File: src/rtl/imem_pkg.sv
// Shared defaults, fetch-controller state encoding and response-entry layout for the
// instruction-memory fetch path.
package imem_pkg;

  localparam int unsigned AddrWidthDef = 11;
  localparam int unsigned DataWidthDef = 32;
  localparam int unsigned NumWmasksDef = 4;

  typedef enum logic [1:0] {
    StRun,
    StDrain,
    StLoad
  } imem_state_e;

  typedef struct packed {
    logic [DataWidthDef-1:0] data;
    logic                    err;
  } rsp_entry_t;

endpackage

File: src/rtl/imem_rsp_fifo.sv
// Two-entry response FIFO with simultaneous push/pop and a single-cycle flush.
// The head reads as zero while empty so the response outputs idle at zero.
module imem_rsp_fifo
  import imem_pkg::*;
#(
  parameter type entry_t = rsp_entry_t
) (
  input  logic       clock,
  input  logic       reset,
  input  logic       push,
  input  logic       pop,
  input  logic       flush,
  input  entry_t     push_data,
  output entry_t     head,
  output logic [1:0] count
);

  entry_t     mem_q [2];
  logic       rd_ptr_q, wr_ptr_q;
  logic [1:0] count_q, count_d;

  always_comb begin
    count_d = count_q;
    unique case ({push, pop})
      2'b10:   count_d = count_q + 2'd1;
      2'b01:   count_d = count_q - 2'd1;
      default: count_d = count_q;
    endcase
  end

  always_ff @(posedge clock) begin
    if (reset || flush) begin
      rd_ptr_q <= 1'b0;
      wr_ptr_q <= 1'b0;
      count_q  <= 2'd0;
    end else begin
      if (push) wr_ptr_q <= ~wr_ptr_q;
      if (pop)  rd_ptr_q <= ~rd_ptr_q;
      count_q <= count_d;
    end
  end

  // Storage needs no reset: nothing is visible until count is non-zero.
  always_ff @(posedge clock) begin
    if (push && !reset && !flush) mem_q[wr_ptr_q] <= push_data;
  end

  assign head  = (count_q != 2'd0) ? mem_q[rd_ptr_q] : '0;
  assign count = count_q;

endmodule

File: src/rtl/imem_fetch_ctrl.sv
// Instruction fetch controller in front of a 1-cycle-latency dual-port SRAM.
// Define IMEM_LOAD_EN to build the program-load path (DRAIN/LOAD states, load_* ports).
module imem_fetch_ctrl
  import imem_pkg::*;
#(
  parameter int unsigned ADDR_WIDTH = AddrWidthDef,
  parameter int unsigned DATA_WIDTH = DataWidthDef,
  parameter int unsigned NUM_WMASKS = NumWmasksDef
) (
  input  logic                  clock,
  input  logic                  reset,
  input  logic                  req_valid,
  output logic                  req_ready,
  input  logic [31:0]           req_addr,
  input  logic                  flush,
  output logic                  rsp_valid,
  input  logic                  rsp_ready,
  output logic [DATA_WIDTH-1:0] rsp_data,
  output logic                  rsp_err,
`ifdef IMEM_LOAD_EN
  input  logic                  load_valid,
  output logic                  load_ready,
  input  logic [31:0]           load_addr,
  input  logic [DATA_WIDTH-1:0] load_data,
  input  logic [NUM_WMASKS-1:0] load_mask,
`endif
  output logic                  sram_csb0,
  output logic                  sram_web0,
  output logic [NUM_WMASKS-1:0] sram_wmask0,
  output logic [ADDR_WIDTH-1:0] sram_addr0,
  output logic [DATA_WIDTH-1:0] sram_din0,
  output logic                  sram_csb1,
  output logic [ADDR_WIDTH-1:0] sram_addr1,
  input  logic [DATA_WIDTH-1:0] sram_dout1
);

  typedef struct packed {
    logic [DATA_WIDTH-1:0] data;
    logic                  err;
  } entry_t;

  imem_state_e state_q, state_d;
  logic        if_valid_q, if_err_q;
  logic [1:0]  fifo_count;
  logic        req_err, accept, push, pop;
  entry_t      push_entry, head;

  assign req_err = (req_addr[1:0] != 2'b00) || ((req_addr >> (ADDR_WIDTH + 2)) != 32'd0);

  // In-flight slot counts against FIFO space so a returning read always has room.
  assign req_ready = !reset && !flush && (state_q == StRun) &&
                     (({1'b0, fifo_count} + {2'b00, if_valid_q}) < 3'd2);
  assign accept    = req_valid && req_ready;

  assign sram_csb1  = !(accept && !req_err);
  assign sram_addr1 = sram_csb1 ? '0 : req_addr[ADDR_WIDTH+1:2];

  always_ff @(posedge clock) begin
    if (reset) begin
      state_q    <= StRun;
      if_valid_q <= 1'b0;
      if_err_q   <= 1'b0;
    end else begin
      state_q    <= state_d;
      if_valid_q <= accept;
      if_err_q   <= accept && req_err;
    end
  end

  assign push            = if_valid_q && !flush;
  assign pop             = rsp_valid && rsp_ready && !flush;
  assign push_entry.data = if_err_q ? '0 : sram_dout1;
  assign push_entry.err  = if_err_q;

  imem_rsp_fifo #(
    .entry_t (entry_t)
  ) u_rsp_fifo (
    .clock     (clock),
    .reset     (reset),
    .push      (push),
    .pop       (pop),
    .flush     (flush),
    .push_data (push_entry),
    .head      (head),
    .count     (fifo_count)
  );

  assign rsp_valid = (fifo_count != 2'd0);
  assign rsp_data  = head.data;
  assign rsp_err   = head.err;

`ifdef IMEM_LOAD_EN
  logic load_ok;
  assign load_ok = (load_addr[1:0] == 2'b00) && ((load_addr >> (ADDR_WIDTH + 2)) == 32'd0);

  always_comb begin
    state_d     = state_q;
    load_ready  = 1'b0;
    sram_csb0   = 1'b1;
    sram_web0   = 1'b1;
    sram_wmask0 = '0;
    sram_addr0  = '0;
    sram_din0   = '0;
    if (!reset) begin
      unique case (state_q)
        StRun:   if (load_valid) state_d = StDrain;
        StDrain: if (!if_valid_q) state_d = StLoad;
        StLoad: begin
          load_ready = 1'b1;
          if (!load_valid) begin
            state_d = StRun;
          end else if (load_ok) begin
            // Bad beats are still accepted, just never written.
            sram_csb0   = 1'b0;
            sram_web0   = 1'b0;
            sram_wmask0 = load_mask;
            sram_addr0  = load_addr[ADDR_WIDTH+1:2];
            sram_din0   = load_data;
          end
        end
        default: state_d = StRun;
      endcase
    end
  end
`else
  assign state_d     = StRun;
  assign sram_csb0   = 1'b1;
  assign sram_web0   = 1'b1;
  assign sram_wmask0 = '0;
  assign sram_addr0  = '0;
  assign sram_din0   = '0;
`endif

endmodule

File: config.mk
export PLATFORM = ihp-sg13g2
export DESIGN_NAME = imem_fetch_ctrl
export DESIGN_NICKNAME = d
export VERILOG_FILES = /design/src/rtl/imem_pkg.sv /design/src/rtl/imem_rsp_fifo.sv /design/src/rtl/imem_fetch_ctrl.sv
export SDC_FILE = /design/constraint.sdc
export NUM_CORES = 1
export LEC_CHECK = 0
export ABC_AREA = 0
export BUFFER_PORTS_ARGS = -buffer_cell sg13g2_buf_2
export CORE_ASPECT_RATIO = 0.6
export CORE_MARGIN = 20
export CORE_UTILIZATION = 47
export CTS_BUF_LIST = sg13g2_buf_8
export DETAILED_ROUTE_END_ITERATION = 16
export GPL_TIMING_DRIVEN = 0
export PLACE_DENSITY = 0.8
export RECOVER_POWER = 50
export SYNTH_ARGS = -nofsm -noshare
export SYNTH_HDL_FRONTEND = slang
export SYNTH_SLANG_ARGS = --single-unit
File: constraint.sdc
create_clock -name clock -period 0.97 [get_ports clock]
set_input_delay 0 -clock clock [delete_from_list [all_inputs] [get_ports clock]]
set_output_delay 0 -clock clock [all_outputs]
set_load 0.01 [all_outputs]
Word level (Yosys, flattened, before mapping)
Memories as Yosys holds them, arrays and structs flattened. A register that Yosys moved wholly into a read port is not among the register bits.
Cells that the tools add are included.
- bits in registers: 6
- input port bits: 69
- logic and storage cells: 42
- bits in latches: 0
- bits in read-only memories: 0
- output and inout port bits: 96
- bits in writable memories: 66
- memories: 1
- memory list (name ; words ; width ; read ports ; clocked after memory_dff ; wr ports ; line ; text):
    u_rsp_fifo.mem_q ; 2 ; 33 ; 1 ; 1 ; 1 ; imem_rsp_fifo.sv:18 ; entry_t mem_q [2];
- divide/modulo/power cells: 0
- muxes and demuxes: 8
- shift operators: 0
- $mul: 0
- order comparisons: 1
- add/subtract/negate cells: 3
- bitwise operators: 2
- reduce and logical (&&, ||, !) cells: 20
- eq/ne operators: 2
- operators by type and width (kind ; number):
    33-bit 2-to-1 mux ; 1
    32-bit 2-to-1 mux ; 1
    32-bit nonzero test ; 1
    11-bit 2-to-1 mux ; 1
    1-bit logical AND ; 10
    2-bit nonzero test ; 3
    1-bit logical NOT ; 4
    1-bit 2-to-1 mux ; 4
    2-bit case mux with 2 select lines ; 1
    2-bit by 1-bit adder with 3-bit output ; 1
    3-bit by 2-bit < comparator with 1-bit output, second input constant ; 1
    2-bit by 1-bit adder with 2-bit output, second input constant ; 1
    2-bit by 1-bit equality test with 1-bit output, second input constant ; 1
    2-bit equality test, second input constant ; 1
    1-bit logical OR ; 2
    1-bit NOT ; 2
    2-bit by 1-bit subtractor with 2-bit output, second input constant ; 1

Logic depth before layout (Yosys ltp)
Gate-level depths: netlist (run 1).
- word-level depth: 6
- gate-level depth with buffers: 5

Modules after synthesis
A second synthesis (run 1) with hierarchy kept.
- cells, all modules: 394
- area, all modules: 7168.7 um^2
- by module, submodules not included (module ; sequential area each (um^2) ; times used ; area each (um^2) ; cells each):
    imem_rsp_fifo ; 3478.2 ; 1 ; 5962.1 ; 273
    imem_fetch_ctrl ; 98.0 ; 1 ; 1206.6 ; 121

Worst setup path before layout (run 1)
OpenSTA, ideal clock, no wires.
- kind: reg-to-reg
- start: register if_valid_q
- end: memory u_rsp_fifo.mem_q[0][25] (netlist name)
- setup time: 123 ps
- setup slack: -33 ps
- buffers on the path: 1
- arrival: 880 ps
- required time: 847 ps
- stages on the path, launching flop included: 5
- cell sequence: dfrbpq_1 inv_1 nor3_2 buf_8 mux2_2
- longest elaborated chain between the ends: 5
- RTL lines (what ; line ; text):
    start: declaration ; imem_fetch_ctrl.sv:43 ; logic if_valid_q, if_err_q;
    start signal: assignment ; imem_fetch_ctrl.sv:65 ; if_valid_q <= accept;
    1-bit logical AND ; imem_fetch_ctrl.sv:70 ; assign push = if_valid_q && !flush;
    1-bit logical AND (2 in series) ; imem_rsp_fifo.sv:45 ; if (push && !reset && !flush) mem_q[wr_ptr_q] <= push_data;
    1-bit 2-to-1 mux ; imem_rsp_fifo.sv:45 ;
    1-bit 2-to-1 mux (implied by the code) ; imem_rsp_fifo.sv:45 ;
    end: declaration ; imem_rsp_fifo.sv:18 ;
No other way between the ends.

Worst setup path in the final report (run 1)
- start: register if_valid_q
- end: output sram_addr1[5]
- longest elaborated chain between the ends: 6
- RTL lines (what ; line ; text):
    2-bit by 1-bit adder with 3-bit output ; imem_fetch_ctrl.sv:52 ; (({1'b0, fifo_count} + {2'b00, if_valid_q}) < 3'd2);
    3-bit by 2-bit < comparator with 1-bit output ; imem_fetch_ctrl.sv:52 ;
    1-bit logical AND ; imem_fetch_ctrl.sv:51 ; assign req_ready = !reset && !flush && (state_q == StRun) &&
    1-bit logical AND ; imem_fetch_ctrl.sv:53 ; assign accept = req_valid && req_ready;
    1-bit logical AND ; imem_fetch_ctrl.sv:55 ; assign sram_csb1 = !(accept && !req_err);
    11-bit 2-to-1 mux ; imem_fetch_ctrl.sv:56 ; assign sram_addr1 = sram_csb1 ? '0 : req_addr[ADDR_WIDTH+1:2];
    end: declaration ; imem_fetch_ctrl.sv:33 ; output logic [ADDR_WIDTH-1:0] sram_addr1,
No other way between the ends.

==> results of run 1 <==
-- synthesized netlist by cell type --
| library cell | instances |
|---|---|
| nand2b_1 | 35 |
| mux2_1 | 56 |
| a21oi_1 | 38 |
| buf_2 | 4 |
| xor2_1 | 1 |
| tiehi | 1 |
| buf_1 | 66 |
| and3_1 | 2 |
| nor4_1 | 4 |
| buf_8 | 3 |
| dfrbpq_1 | 73 |
| nand2_1 | 33 |
| mux2_2 | 10 |
| nand3_1 | 2 |
| nor3_2 | 2 |
| and4_1 | 13 |
| tielo | 1 |
| nand3b_1 | 1 |
| inv_1 | 4 |
| buf_4 | 1 |
| and2_1 | 1 |
| or4_1 | 1 |
| or2_1 | 1 |
| nor3_1 | 2 |
| o21ai_1 | 1 |
| nor2_1 | 5 |
| nor2b_1 | 32 |
| xnor2_1 | 1 |
-- area by class of cell --
| class | count | area [sq um] |
|---|---|---|
| Sequential cell | 73 | 3585 |
| Fill cell | 593 | 3514 |
| Multi-Input combinational cell | 241 | 3068 |
| Timing Repair Buffer | 166 | 1965 |
| Tie cell | 122 | 885.4 |
| Buffer | 73 | 843.7 |
| Clock buffer | 17 | 401.0 |
| Clock inverter | 7 | 38.10 |
| Inverter | 4 | 25.40 |
-- state kept, by name, summed over array words and instances, names as in the netlist, named ones only --
name,cells
u_rsp_fifo.wr_ptr_q,1
u_rsp_fifo.count,2
u_rsp_fifo.rd_ptr_q,1
if_err_q,1
if_valid_q,1
u_rsp_fifo.mem_q,66
-- power by group --
| part | internal (uW) | switching (uW) |
|---|---|---|
| registers | 4550 | 132 |
| clock network | 1300 | 860 |
| logic | 440 | 359 |
-- layer usage --
layer / track usage / vias to the layer above
Metal5: 0 / -
Metal2: 0.2428 / 1596
Metal1: - / 1831
Metal4: 0.001206 / 0
Metal3: 0.1480 / 61
-- through the flow --
stage,setup TNS [ns],util,setup slack [ns],cell area (sq um)
3_3_place_gp,-4.185,0.6270,-0.1303,8983
4_1_cts,-1.366,0.7401,-0.09550,10600
5_1_grt,-5.306,0.7547,-0.1532,10810
2_1_floorplan,0,-,0.01921,7940
3_5_place_dp,-20.53,0.6382,-0.4486,9143
6_report,-2.409,0.7547,-0.1121,10810
-- critical path, stage by stage (launching register included) --
cell      delay, ns
dfrbpq_2       0.20
a21oi_2        0.08
nand3_1        0.13
inv_2          0.07
buf_8          0.08
buf_16         0.07
and4_1         0.14
buf_2          0.09
-- logic make-up (layout without fill, tap and decap cells) --
logic type,count (synthesis),after routing,share of synthesized area
compound gates,39,39,0.05006
buf+inv,78,267,0.08806
simple gates,134,134,0.1777
other cells,2,122,0.002054
flops,73,73,0.5060
mux,66,66,0.1720
xor+xnor,2,2,0.004108
-- worst max path at each step --
| stage | startpoint | to | slack [ns] | cells after the start |
|---|---|---|---|---|
| 3_5_place_dp | if_valid_q | u_rsp_fifo.mem_q[0][29] | -0.45 | 5 |
| 4_1_cts | u_rsp_fifo.count[0] | sram_addr1[5] | -0.1 | 7 |
| 3_3_place_gp | if_valid_q | u_rsp_fifo.mem_q[0][19] | -0.13 | 4 |
| 2_1_floorplan | if_valid_q | u_rsp_fifo.mem_q[0][25] | 0.02 | 4 |
| 6_report | if_valid_q | sram_addr1[5] | -0.11 | 7 |
| 5_1_grt | if_valid_q | sram_addr1[5] | -0.15 | 7 |
-- repair_timing --
action	in CTS	in global routing
endpoints found under the setup margin	106	105
pin swaps	22	4
resized for setup	126	27
endpoints found under the hold margin	1	0
setup buffers	27	4
==> out/metrics.csv, run 1 <==
metric,value,unit
mean post-synth cell area,17.94,sq um
setup ws final,-0.1121,ns
Post-Syn Area,7067,sq um
total power,7641,uW
Root Driver,buf_8,
# Taps,0,
Hold Path Cell Cnt,3,
Pre-Repair DR Iteration Count,4,
largest net degree at the start of global routing,17,
P_leak,0.3166,uW
post-synth cell types,28,
Inst Count DP,651,
top cell type's share of synthesized area,0.5060,
Metal2 Routed Length,10.89,mm
Final setup viols,46,
grt ovf,0,
f_max,924.1,MHz
maximum fanout along the worst path,8,
pins over their fanout limit,1,
initial core utilization,0.4933,
WL/cell,27.42,microns
Metal4 routed WL,348,microns
gr usage total,0.09486,
share of cells above drive strength 1,0.3514,
Rel. slew slack,0.9424,
vias per cell,4.962,
"Seq/Total Area, Yosys",0.5060,
number of I/O port buffers,115,
Crit Reg-Reg Endpoint,u_rsp_fifo.mem_q[0][29],
clk slew on worst S/H paths,0.03,ns
core box area,14330,sq um
Clock Skews,0.002949,ns
Syn Inst Count,394,
r2r setup slk,-0.07,ns
CP endpoint kind,output port,
"Period Utilization, post-route",1.116,
Synth area leaders,"dfrbpq_1 51%, mux2_1 14%, buf_1 6.8%",
"commonest cells after routing, fill and taps aside","126 x buf_2, 75 x tiehi, 71 x buf_1",
Power Density,706.7,nW/um^2
YS warnings,1,
die area,26770,sq um
Max Slew Vio Count,0,
worst slew pin tran,0.1444,ns
Iter 0 DRT Violations,220,
worst reg2reg startpoint,if_valid_q,
synth-to-layout area growth,52.99,%
Worst Path Required,0.97,ns
fin cells,703,
status,finished with violations,
nets,767,
CP arrival,1.08,ns
DRC violations left,0,
"area leader, netlist",dfrbpq_1,
"commonest non-fill, non-tap cell in the layout",buf_2,
highest metal used,Metal4,
initial antenna violation count,0,
ant diodes,0,
# rows,24,
unrepaired setup endpoints after global routing,yes,
Max-cap violations,0,
worst-skew pair later-pin latency,0.23,ns
clock buffer depth,2,
I/O pin count,165,
H-tree depth,4,
Die H,135.0,microns
Hold Slack,0.04198,ns
GPL Wtd Cong,0.5865,
startpoint types,register,
first-pass GRT wire length,27.78,mm
Hold Crit Start,sram_dout1[11],
TritonCTS Buffers,17,
Hold Path Sink,u_rsp_fifo.mem_q[1][12],
final wirelength,19.28,mm
final hold vios,0,
vias in the first global route,3782,
WS Path Type,reg -> out,
Metal3 wire len,8.043,mm
"IR drop worst, VDD",14.03,mV
DR vias,3488,
worst reg-to-reg path cell count,7,
failing checks,"max-fanout violations, negative setup slack",
Sink Count,73,
Post-DP HPWL,14.23,mm
post-route ant nets,0,
Die Width,198.3,microns
#FFs+latches synth,73,
Worst Hold Class,in -> reg,
CTS tree,done,
min Tclk post-route,1.082,ns
Power figures use the tool's default switching activity.
==> inputs of run 2 (changes only) <==
Settings changed: CORE_ASPECT_RATIO 0.6 to 1.75.
==> out/metrics.csv, run 2 (synthesized netlist as in run 1, its figures left out) <==
metric,value,unit,change
post-route ant nets,0,,unchanged
clk slew on worst S/H paths,0.03,ns,about the same
clock buffer depth,2,,unchanged
"IR drop worst, VDD",5.384,mV,-62%
CTS Hold Buffers Added,0,,
startpoint types,register,,
total power,7669,uW,+0.37%
final hold vios,0,,unchanged
Pre-Repair DR Iteration Count,4,,unchanged
Root Driver,buf_8,,
Max-cap violations,0,,unchanged
Sink Count,73,,unchanged
# Taps,0,,unchanged
nets,777,,+1.3%
H-tree depth,4,,unchanged
vias per cell,4.810,,-3.1%
P_leak,0.3303,uW,+4.3%
CTS tree,done,,
CP arrival,1.09,ns,about the same
DRC violations left,0,,unchanged
Stages on worst setup path,7,,unchanged
vias in the first global route,3659,,-3.3%
setup ws final,-0.1189,ns,-0.006850 ns
Inst Count DP,651,,unchanged
share of cells above drive strength 1,0.3315,,-0.01987
Power Density,684.7,nW/um^2,-3.1%
crit path cell chain,a21oi_2 > nand3_1 > inv_2 > buf_8 > buf_16 > and4_1 > buf_2,,
WL/cell,26.03,microns,-5.1%
GPL Wtd Cong,0.6672,,+14%
synth-to-layout area growth,58.49,%,
initial core utilization,0.4830,,-0.01028
setup TNS,-2.651,ns,-0.2424 ns
final wirelength,18.77,mm,-2.6%
DR vias,3468,,-0.57%
"Period Utilization, post-route",1.123,,+0.007062
I/O pin count,165,,unchanged
Worst Hold Class,in -> reg,,
# rows,42,,+75%
CP bufs+invs,4,,unchanged
Die Width,132.7,microns,-33%
Iter 0 DRT Violations,159,,-28%
"CP delay by family, top",buffers and inverters,,
number of I/O port buffers,115,,unchanged
failing checks,"max-fanout violations, negative setup slack",,
gr usage total,0.09286,,-0.001999
core box area,14630,sq um,+2.1%
first-pass GRT wire length,26.77,mm,-3.7%
Clock Skews,0.002904,ns,-0.00004412 ns
CP max-delay cell,dfrbpq_2,,
die area,26830,sq um,+0.24%
grt ovf,0,,unchanged
Worst Path Required,0.97,ns,about the same
Die H,202.2,microns,+50%
maximum fanout along the worst path,8,,unchanged
WS Path Type,reg -> out,,
f_max,918.3,MHz,-0.63%
ant diodes,0,,unchanged
unrepaired setup endpoints after global routing,yes,,
most flop-heavy register,u_rsp_fifo.mem_q,,
Final setup viols,45,,-2.2%
TritonCTS Buffers,17,,unchanged
"commonest cells after routing, fill and taps aside","126 x buf_2, 78 x buf_1, 75 x tiehi",,
worst slew pin tran,0.1729,ns,+0.02850 ns
pins over their fanout limit,1,,unchanged
worst-skew pair later-pin latency,0.23,ns,about the same
largest net degree at the start of global routing,17,,unchanged
Hold Path Cell Cnt,3,,unchanged
fin cells,721,,+2.6%
Rel. slew slack,0.9310,,-0.01137
status,finished with violations,,
initial antenna violation count,0,,unchanged
"commonest non-fill, non-tap cell in the layout",buf_2,,
Largest register FFs,66,,unchanged
Max Slew Vio Count,0,,unchanged
Slowest Stage Delay on Critical Path,0.20,ns,about the same
min Tclk post-route,1.089,ns,+0.006850 ns
CP endpoint kind,output port,,
worst reg-to-reg path cell count,9,,+2
Post-DP HPWL,14.07,mm,-1.2%
==> run 2: worst reg2reg max path, delay by kind of cell, from the launching register on <==
family | cells | stage delay (ns)
buf+inv | 6 | 0.44
flops | 1 | 0.20
simple gates | 1 | 0.14
compound gates | 2 | 0.13
==> run 2: final timing paths <==
| kind | startpoint | to | slack, ns |
|---|---|---|---|
| setup / recovery | if_valid_q | sram_addr1[4] | -0.12 |
| hold reg to reg | u_rsp_fifo.mem_q[1][3] | u_rsp_fifo.mem_q[1][3] | 0.32 |
| setup reg to reg | if_valid_q | if_err_q | -0.06 |
| hold / removal | sram_dout1[4] | u_rsp_fifo.mem_q[0][5] | 0.04 |
==> run 2: cell type report <==
class	instances	area [sq um]
Sequential cell	73	3583
Fill cell	560	3431
Multi-Input combinational cell	241	3016
Timing Repair Buffer	176	2205
Buffer	73	992.5
Tie cell	122	885.4
Clock buffer	17	401.0
Clock inverter	15	81.65
Inverter	4	36.29
==> run 2: layer usage <==
metal,up-vias,share of wire,wire length (microns),GRT usage
Metal1,1862,-,-,-
Metal2,1519,0.56,10500,0.2470
Metal3,85,0.40,7600,0.1355
Metal4,2,0.035,653,0.002243
Metal5,-,0.00075,14,0
==> run 2: timing repair <==
action	in CTS	in global routing
pin swaps	22	6
endpoints found under the hold margin	0	0
gates cloned	0	0
setup endpoints to repair	105	95
setup buffers	34	19
gates resized for setup	102	57
==> run 2: where the power goes <==
group	switching, uW	internal (uW)
logic	346	449
clock network	862	1320
registers	138	4550
total	1350	6320
==> run 2: per-stage QoR <==
step           cell area (sq um)  hold WS (ns)  setup WS [ns]  utilization
6_report                   11200       0.03992        -0.1189       0.7655
3_3_place_gp                8983        0.1718        -0.1156       0.6140
5_1_grt                    11200       0.02642        -0.1969       0.7655
2_1_floorplan               7940       0.07780        0.01921            -
3_5_place_dp                9143        0.1794        -0.4082       0.6249
4_1_cts                    10530       0.02380        -0.1050       0.7199
==> inputs of run 3 (changes only) <==
Clock period 0.97 ns to 0.9 ns, I/O delays scaled along.
==> out/metrics.csv, run 3 (synthesized netlist as in run 1, its figures left out) <==
metric,value,unit,change
post-route ant nets,0,,unchanged
# Taps,0,,unchanged
CTS tree,done,,
Inst Count DP,651,,unchanged
H-tree depth,4,,unchanged
WL/cell,27.09,microns,+4.1%
DR vias,3550,,+2.4%
Sink Count,73,,unchanged
CTS Hold Buffers Added,0,,unchanged
final hold vios,0,,unchanged
initial core utilization,0.4830,,unchanged
Worst Path Required,0.90,ns,-0.07 ns
Metal4 routed WL,505,microns,-23%
DP Worst Slack,-0.4553,ns,-0.04710 ns
"commonest non-fill, non-tap cell in the layout",buf_2,,
Die H,202.2,microns,unchanged
min Tclk post-route,1.044,ns,
ant diodes,0,,unchanged
fin cells,724,,+0.42%
status,finished with violations,,
clk slew on worst S/H paths,0.03,ns,about the same
Power Density,724.1,nW/um^2,+5.8%
TritonCTS Buffers,17,,unchanged
Die Width,132.7,microns,unchanged
worst-skew pair later-pin latency,0.23,ns,about the same
Worst Hold Class,in -> reg,,
Post-DP HPWL,14.09,mm,+0.18%
maximum fanout along the worst path,8,,unchanged
"commonest cells after routing, fill and taps aside","123 x buf_2, 79 x buf_1, 75 x tiehi",,
I/O pin count,165,,unchanged
Final setup viols,104,,+130%
startpoint types,register,,
DRC violations left,0,,unchanged
P_leak,0.3184,uW,-3.6%
clock buffer depth,2,,unchanged
number of I/O port buffers,115,,unchanged
die area,26830,sq um,unchanged
f_max,957.6,MHz,
vias in the first global route,3693,,+0.93%
failing checks,"max-fanout violations, negative setup slack",,
nets,780,,+0.39%
# rows,42,,unchanged
Pre-Repair DR Iteration Count,4,,unchanged
pins over their fanout limit,1,,unchanged
initial antenna violation count,0,,unchanged
Largest register FFs,66,,unchanged
gr usage total,0.09669,,+0.003835
core box area,14630,sq um,unchanged
unrepaired setup endpoints after global routing,yes,,
Metal2 Routed Length,11.35,mm,+8.1%
"IR drop worst, VDD",6.884,mV,+28%
Clock Skews,0.005051,ns,+0.002146 ns
Hold Slack,0.04537,ns,+0.005457 ns
Max Slew Vio Count,0,,unchanged
setup ws final,-0.1443,ns,-0.02537 ns
CP endpoint kind,output port,,
first-pass GRT wire length,28.03,mm,+4.7%
final wirelength,19.62,mm,+4.5%
Iter 0 DRT Violations,198,,+25%
WS Path Type,reg -> out,,
"Period Utilization, post-route",1.160,,
largest net degree at the start of global routing,17,,unchanged
vias per cell,4.903,,+1.9%
synth-to-layout area growth,62.26,%,
Metal3 wire len,7.750,mm,+2.0%
most flop-heavy register,u_rsp_fifo.mem_q,,
Rel. slew slack,0.9449,,+0.01386
r2r setup slk,-0.10,ns,-0.04 ns
Max-cap violations,0,,unchanged
grt ovf,0,,unchanged
CP arrival,1.04,ns,-0.05 ns
share of cells above drive strength 1,0.3674,,+0.03592
Root Driver,buf_8,,
worst slew pin tran,0.1382,ns,-0.03476 ns
GPL Wtd Cong,0.6486,,-2.8%
## run 3: cell count changes in the layout (fill, tap and decap cells not counted), sizes merged
| cell | delta |
|---|---|
| buf | +3 |
## run 3: power breakdown
group / switching (uW) / total [uW] / internal (uW)
Sequential: 152 / 5060 / 4910
Clock: 934 / 2360 / 1420
Combinational: 398 / 887 / 488
## run 3: final timing paths
path                            cells past startpoint                       to              startpoint
worst max register to register                      7  u_rsp_fifo.mem_q[0][27]              if_valid_q
worst min-delay path                                3   u_rsp_fifo.mem_q[1][5]           sram_dout1[4]
worst max-delay path                                7              rsp_data[2]                register
worst min register to register                      1   u_rsp_fifo.mem_q[1][4]  u_rsp_fifo.mem_q[1][4]
## run 3: area by class of cell
cell class	count	area, sq um
buffer	72	948.9
tie	122	885.4
sequential	73	3585
inverter	4	34.47
clock buffer	17	401.0
timing repair buffer	180	2411
fill	555	3164
clock inverter	15	81.65
multi-input combinational	241	3119
## run 3: worst max-delay path: stages, from the launching register on
cell	delay, ns
dfrbpq_2	0.20
buf_8	0.08
buf_16	0.08
buf_16	0.08
buf_16	0.07
nand2b_1	0.09
a21oi_1	0.10
buf_2	0.11
## run 3: timing repair
action / in CTS / in global routing
setup buffers: 37 / 14
resized for setup: 162 / 35
pin swaps: 34 / 9
endpoints found under the setup margin: 106 / 106
## run 3: metal layers
| metal | track usage | share of wire | vias up |
|---|---|---|---|
| Metal1 | - | - | 1872 |
| Metal2 | 0.2650 | 0.58 | 1584 |
| Metal3 | 0.1357 | 0.40 | 91 |
| Metal4 | 0.001553 | 0.026 | 3 |
| Metal5 | 0 | 0.00031 | - |
## run 3: through the flow
stage | area (sq um) | utilization | TNS (ns) | total power, uW
after floorplan | 7942 | - | -0.4908 | 5555
after global placement | 8985 | 0.6141 | -11.40 | 5739
after detailed placement | 9145 | 0.6250 | -26.25 | 5795
after CTS | 11030 | 0.7540 | -5.237 | 8238
after global routing | 11470 | 0.7837 | -12.95 | 8561
final | 11470 | 0.7837 | -7.605 | 8304
